### src/rtl/set_bit_serializer.sv
// set_bit_serializer: takes a vector over valid/ready and emits one beat per
// set bit, lowest index first. Each beat carries the one-hot of the bit, its
// binary index and a last flag. The residual register is the only state; the
// beat presented downstream is always the lowest bit still set in it.

// first_one: isolates the lowest set bit of a vector (bit 0 highest priority).
// "small" is a plain ripple chain; "fast" uses the two's-complement trick,
// which maps onto the carry chain. Both produce the same one-hot.
module first_one #(
  parameter int    WIDTH   = 8,
  parameter string VARIANT = "fast"
) (
  input  logic [WIDTH-1:0] i_vec,
  output logic [WIDTH-1:0] o_onehot
);

  generate
    if (VARIANT == "small") begin : g_small
      // w_seen[i] is high when some bit below i is set
      logic [WIDTH-1:0] w_seen;

      assign w_seen[0] = 1'b0;
      for (genvar i = 1; i < WIDTH; i++) begin : g_seen
        assign w_seen[i] = w_seen[i-1] | i_vec[i-1];
      end

      for (genvar i = 0; i < WIDTH; i++) begin : g_bit
        assign o_onehot[i] = i_vec[i] & ~w_seen[i];
      end
    end else begin : g_fast
      // x & -x keeps only the lowest set bit
      assign o_onehot = i_vec & (~i_vec + WIDTH'(1));
    end
  endgenerate

endmodule

module set_bit_serializer #(
  parameter int    WIDTH   = 8,
  parameter string VARIANT = "fast",
  localparam int   INDEX_WIDTH = $clog2(WIDTH)
) (
  input  logic                   clock,
  input  logic                   reset,
  input  logic                   in_valid,
  output logic                   in_ready,
  input  logic [WIDTH-1:0]       in_data,
  output logic                   out_valid,
  input  logic                   out_ready,
  output logic [WIDTH-1:0]       out_onehot,
  output logic [INDEX_WIDTH-1:0] out_index,
  output logic                   out_last
);

  // IDLE/BUSY is fully implied by the residual; the enum just names it
  typedef enum logic {
    ST_IDLE = 1'b0,
    ST_BUSY = 1'b1
  } state_t;

  logic [WIDTH-1:0]       r_resid;
  logic [WIDTH-1:0]       w_resid_nxt;
  logic [WIDTH-1:0]       w_onehot;
  logic [WIDTH-1:0]       w_rest;
  logic [INDEX_WIDTH-1:0] w_index;
  logic                   w_last;
  logic                   w_in_fire;
  logic                   w_out_fire;
  state_t                 w_state;

  first_one #(
    .WIDTH   (WIDTH),
    .VARIANT (VARIANT)
  ) u_first_one (
    .i_vec    (r_resid),
    .o_onehot (w_onehot)
  );

  // Binary encode of the one-hot; stays zero when nothing is set
  always_comb begin
    w_index = '0;
    for (int i = 0; i < WIDTH; i++) begin
      if (w_onehot[i]) w_index = w_index | INDEX_WIDTH'(i);
    end
  end

  // Decode state, handshakes and the next residual value
  always_comb begin
    w_state     = (r_resid != '0) ? ST_BUSY : ST_IDLE;
    w_rest      = r_resid & ~w_onehot;
    w_last      = (w_state == ST_BUSY) && (w_rest == '0);
    w_out_fire  = 1'b0;
    w_in_fire   = 1'b0;
    w_resid_nxt = r_resid;

    // A new vector may enter when idle, or when the final beat leaves this
    // cycle, which keeps consecutive vectors bubble-free.
    unique case (w_state)
      ST_IDLE: begin
        w_in_fire = !reset && in_valid;
      end
      ST_BUSY: begin
        w_out_fire = !reset && out_ready;
        w_in_fire  = !reset && in_valid && out_ready && w_last;
      end
      default: ;
    endcase

    // Loading a new vector wins over retiring the current bit
    if (w_in_fire)       w_resid_nxt = in_data;
    else if (w_out_fire) w_resid_nxt = w_rest;
  end

  // Residual register; reset drops any partially sent vector
  always_ff @(posedge clock) begin
    if (reset) r_resid <= '0;
    else       r_resid <= w_resid_nxt;
  end

  // Outputs are forced quiet while reset is asserted
  always_comb begin
    in_ready   = !reset && ((w_state == ST_IDLE) || (out_ready && w_last));
    out_valid  = !reset && (w_state == ST_BUSY);
    out_onehot = reset ? '0 : w_onehot;
    out_index  = reset ? '0 : w_index;
    out_last   = !reset && w_last;
  end

endmodule

### config.mk
export PLATFORM = ihp-sg13g2
export DESIGN_NAME = set_bit_serializer
export DESIGN_NICKNAME = d
export VERILOG_FILES = /design/src/rtl/set_bit_serializer.sv
export SDC_FILE = /design/constraint.sdc
export NUM_CORES = 1
export LEC_CHECK = 0
export ABC_CLOCK_PERIOD_IN_PS = 1150
export BUFFER_PORTS_ARGS = -buffer_cell sg13g2_buf_1
export CAP_MARGIN = 20
export CORE_AREA = 18 18 81 84
export CTS_CLUSTER_DIAMETER = 50
export DETAILED_ROUTE_END_ITERATION = 10
export DIE_AREA = 0 0 99 102
export PLACE_DENSITY = 0.64
export SLEW_MARGIN = 40
export SYNTH_ARGS = -nofsm -noshare
export SYNTH_HDL_FRONTEND = slang
export SYNTH_SLANG_ARGS = --single-unit
### constraint.sdc
create_clock -name clock -period 1.15 [get_ports clock]
set_input_delay 0.1725 -clock clock [delete_from_list [all_inputs] [get_ports clock]]
set_output_delay 0.1725 -clock clock [all_outputs]
set_load 0.02 [all_outputs]
== After elaboration in Yosys (flattened, before gate mapping) ==
Cells that the tools add are included.

* Memories kept: 0
* Register bits: 8
* Bits in read-only memories: 0
* Memory bits (writable): 0
* Latch bits: 0
* Input bits: 12

* $mul: 0
* Magnitude comparators: 0
* Shift operators: 0
* Eq/ne operators: 0
* Muxes and demuxes: 14
* Reductions and logical operators: 14
* Div/mod/pow operators: 0
* Bitwise logic cells: 5
* Add/subtract/negate cells: 1

{| class="wikitable"
|+ Operators with widths
! operator !! count
|-
| $mux 8 || 3
|-
| $and 8x8->8 || 2
|-
| $not 8->8 || 2
|-
| $mux 3 || 5
|-
| $logic_and 1x1->1 || 9
|-
| $add 8x1->8 const B || 1
|-
| $logic_not 8->1 || 1
|-
| $reduce_bool 8->1 || 1
|-
| $mux 2 || 2
|-
| $mux 1 || 3
|-
| $pmux 1 s2 || 1
|-
| $reduce_bool 2->1 || 1
|-
| $logic_not 1->1 || 1
|-
| $logic_or 1x1->1 || 1
|-
| $not 1->1 || 1
|}

== Longest topological paths before layout ==
* Word-level depth: 11
* Depth in mapped cells: 7
* Gate-level depth less buffers: 5

== Cells and area by module ==
From an unflattened synthesis, not the netlist that was laid out.

* Cell total of the unflattened synthesis: 98
* Area, all modules: 1217.3 um^2

{| class="wikitable"
|+ Modules (own cells, without submodules)
! module !! sequential area each (um^2) !! times used !! cells each !! area an instance (um^2)
|-
| set_bit_serializer || 391.9 || 1 || 83 || 1068.5
|-
| first_one || 0.0 || 1 || 15 || 148.8
|}

== Worst setup path after synthesis ==
No wires, ideal clock.

* Kind: register -> output
* Start: register r_resid[6]
* End: output in_ready
* Required time: 0.978 ns
* Arrival: 1.079 ns
* Path slack: -0.101 ns
* Stages on the path, launching flop included: 8
* Cells stage by stage: dfrbpq_1 -> buf_8 -> or2_2 -> buf_8 -> nor4_1 -> or4_1 -> a221oi_1 -> inv_1

* Longest elaborated chain between the ends: 10
* Elaborated cells between the ends (all ways): 13
* Those cells by class: add/sub: 1; mux: 1; bitwise: 5; reduce/logical: 6

{| class="wikitable"
|+ Ends and longest elaborated chain
! what !! RTL line !! source
|-
| from (decl) || 61 || <nowiki>logic [WIDTH-1:0] r_resid;</nowiki>
|-
| from (signal assigned) || 117 || <nowiki>else r_resid <= w_resid_nxt;</nowiki>
|-
| $not 8->8 || 32 || <nowiki>assign o_onehot = i_vec & (~i_vec + WIDTH'(1));</nowiki>
|-
| $add 8x1->8 || 32 ||
|-
| $and 8x8->8 || 32 ||
|-
| $not 8->8 || 90 || <nowiki>w_rest = r_resid & ~w_onehot;</nowiki>
|-
| $and 8x8->8 || 90 ||
|-
| $logic_not 8->1 || 91 || <nowiki>w_last = (w_state == ST_BUSY) && (w_rest == '0);</nowiki>
|-
| $logic_and 1x1->1 || 91 ||
|-
| $logic_and 1x1->1 || 122 || <nowiki>in_ready = !reset && ((w_state == ST_IDLE) || (out_ready && w_last));</nowiki>
|-
| $logic_or 1x1->1 (*) || 122 ||
|-
| $logic_and 1x1->1 (*) || 122 ||
|-
| to (decl) || 46 || <nowiki>output logic in_ready,</nowiki>
|}

Every way passes the cells marked *; elsewhere a longest branch is shown, timed or not.

== Final worst setup path ==
* Start: register r_resid[2]
* End: output in_ready

The elaborated chain is that of the path after synthesis.

==> summary.md <==
| Metric | Value |
|---|---|
| Vias after detailed routing | 1,063 |
| CTS tree | built |
| ANT nets after route | 0 |
| Starting utilization of the core area | 0.350 |
| Number of primary I/O pins | 26 |
| Core footprint | 4010 sq um |
| Total area of multi-input combinational cells | 931 sq um |
| Final Wtd Congestion | 0.507 |
| Ratio of final minimum period to clock period | 1.20 |
| CP Launch Type | register |
| Post-DR wirelength/cell | 20.5 um |
| Insertion delay to the later sink of the worst-skew pair | 0.16 ns |
| HP Class | primary input to register |
| Pins over their fanout limit | 0 |
| Inserted Clock Buffers | 3 |
| Normalized max-slew margin | 0.879 |
| Register bank with the most flops | r_resid |
| Fraction of final layout cells sized beyond drive strength 1 | 0.335 |
| Via count of the first global-routing pass | 1,039 |
| Most instantiated library cell after synthesis | sg13g2_o21ai_1 |
| Post-layout worst setup margin | -0.232 ns |
| Die ar. | 10,100 sq um |
| Most area-hungry cell type in the Yosys netlist | sg13g2_dfrbpq_1 |
| WP data arrival | 1.21 ns |
| Biggest area contributors in the synthesized netlist | sg13g2_dfrbpq_1 (28%), sg13g2_o21ai_1 (10%), sg13g2_nor2_1 (6.2%), sg13g2_nand2_1 (5.2%), sg13g2_buf_8 (5.0%) |
| H-tree levels | 1 |
| Antenna violations before repair | 0 |
| Clock tree buffer depth | 2 |
| Total Wirelength | 3.91 mm |
| Worst-path cell chain | buf_1 > or2_1 > a221oi_1 > buf_1 > a221oi_1 > buf_2 > inv_2 > buf_8 |
| Routed length on Metal3 | 1.47 mm |
| Number of nets in the final layout | 204 |
| Global-route wire length before repair | 6.20 mm |
| Largest stage delay on the critical path | 0.22 ns |
| Number of distinct library cells after synthesis | 27 |
| Final-layout fill cell count | 236 |
| Status | complete, but fails checks |
| Combined area of all synthesized cells | 1400 sq um |
| Remaining DRCs | 0 |
| Top cells by instance count after synthesis | sg13g2_o21ai_1 (16), sg13g2_nor2_1 (12), sg13g2_nand2_1 (10), sg13g2_dfrbpq_1 (8), sg13g2_inv_1 (8) |
| Least-Margin Pin Slew | 0.304 ns |
| RSZ-0062 raised after global routing | yes |
| GRT Resource Usage Total | 0.0563 |
| Sequential share of the synthesized area | 0.279 |
| Req. time, crit path | 0.98 ns |
| Syn_area_per_cell | 12.8 sq um |
| Row cnt | 17 |
| Number of DRC markers in iteration 0 | 128 |
| Quantity of I/O buffers inserted on ports | 25 |
| Fin Hold WS | 0.171 ns |
| Crit. End Element | output port |
| Routed length on Metal2 | 2.03 mm |
| Biggest registers after layout | r_resid x8 |
| Worst setup slack after placement | -0.119 ns |
| Number of detailed-routing iterations run before antenna repair | 4 |
| Path type of the worst setup path | register to output port |
| Gate count of the mapped netlist | 110 |
| Worst clock skew | 0.00768 ns |
| Largest fanout on the critical path | 7 |
| Clk pin slew, worst setup/hold paths | 0.06 ns |
| Maxcap violations | 0 |
| Fin. Hold Viols | 0 |
| Chip Height | 102 um |
| Inserted Diodes | 0 |
| Routed wl Metal4 | 401 um |
| TritonCTS sink count | 8 |
| Die span in x | 99 um |
| Synthesis-stage register bit count | 8 |
| Placed wire-length estimate after detailed placement | 2.91 mm |
| Commonest register cell after synthesis | sg13g2_dfrbpq_1 |
| Min Clock Period, post-route | 1.38 ns |
| Largest register FFs | 8 |
| Number of pins exceeding their max-slew limit in the final report | 0 |
| Area growth, synth to finish | 55.4% |
| Area share of the largest cell type after synthesis | 0.279 |
| Highest achievable clock rate | 723 MHz |
| FF/Latch Area | 406 sq um |
| Final setup violation count | 17 |
| Cell chosen for the clock root | sg13g2_buf_2 |
| Worst path top cell family by delay | buffers and inverters |
| Number of vias per cell | 5.57 |
| Violations in the final reports | setup timing |
| Remaining global-route overflow | 0 |
| CP Buf/Inv Count | 5 |
| Synth Warn # | 1 |
| Library cell contributing the largest single delay on the critical path | sg13g2_dfrbpq_2 |
| Total number of tap cells | 0 |
| Pin count of the biggest net entering global routing | 9 |
==> metrics by stage <==
| step | instances | util | setup TNS [ns] | cell area, sq um |
|---|---|---|---|---|
| 2_1_floorplan | 117 | - | -0.0785 | 1470 |
| 6_report | 191 | 0.544 | -2.21 | 2180 |
| 3_3_place_gp | 168 | 0.451 | -0.763 | 1810 |
| 4_1_cts | 185 | 0.504 | -1.76 | 2020 |
| 5_1_grt | 191 | 0.544 | -3.68 | 2180 |
| 3_5_place_dp | 168 | 0.451 | -0.829 | 1810 |
==> cells in the final DEF, fill, tap and decap left out, drive strengths merged <==
cell,n
buf,80
o21ai,16
nor2,12
nand2,10
dfrbpq,8
tiehi,8
inv,8
a21oi,6
nor4,6
and3,5
nor2b,5
nor3,5
a221oi,4
or2,4
nand2b,3
or4,2
and2,2
nand3,2
a21o,2
or3,1
xor2,1
nand3b,1
==> layout make-up <==
class                      count  share of cell area
timing repair buffer          76               0.324
clock buffer                   4              0.0158
sequential                     8               0.186
multi-input combinational     87               0.426
inverter                       8              0.0208
tie                            8              0.0266
==> worst reg2reg max path: cells and delay by family (launching register included) <==
| kind | cells | stage delay (ns) |
|---|---|---|
| simple gates | 2 | 0.24 |
| buf+inv | 3 | 0.28 |
| flops | 1 | 0.22 |
| compound gates | 3 | 0.45 |
==> routing by layer <==
layer | vias to the layer above | share of wire | track usage
Metal5 | - | 0 | 0
Metal4 | 0 | 0.10 | 0.00799
Metal3 | 52 | 0.38 | 0.0780
Metal2 | 462 | 0.52 | 0.147
Metal1 | 549 | - | -
==> path summary, 6_finish.rpt <==
check / start / end / slack [ns] / cells past startpoint
max reg2reg: r_resid[2] / r_resid[7] / -0.17 / 8
min reg2reg: r_resid[6] / r_resid[6] / 0.45 / 3
min: in_data[0] / r_resid[0] / 0.17 / 3
max: r_resid[2] / in_ready / -0.23 / 8
==> kinds of logic after synthesis <==
logic type	share of synthesized area
compound gates	0.202
xor+xnor	0.0103
buf+inv	0.102
flops	0.279
other cells	0.00517
simple gates	0.402
==> what timing repair did <==
item / 4_1_cts / 5_1_grt
pin swaps: 13 / 13
gates resized for setup: 25 / 24
endpoints found under the setup margin: 19 / 21
hold buffers: 0 / 0
cloned: 0 / 0
setup buffers: 15 / 7
Power is left out: the tool's default activity adds up to more than one toggle a clock period on the data nets, which glitch-free logic cannot reach.
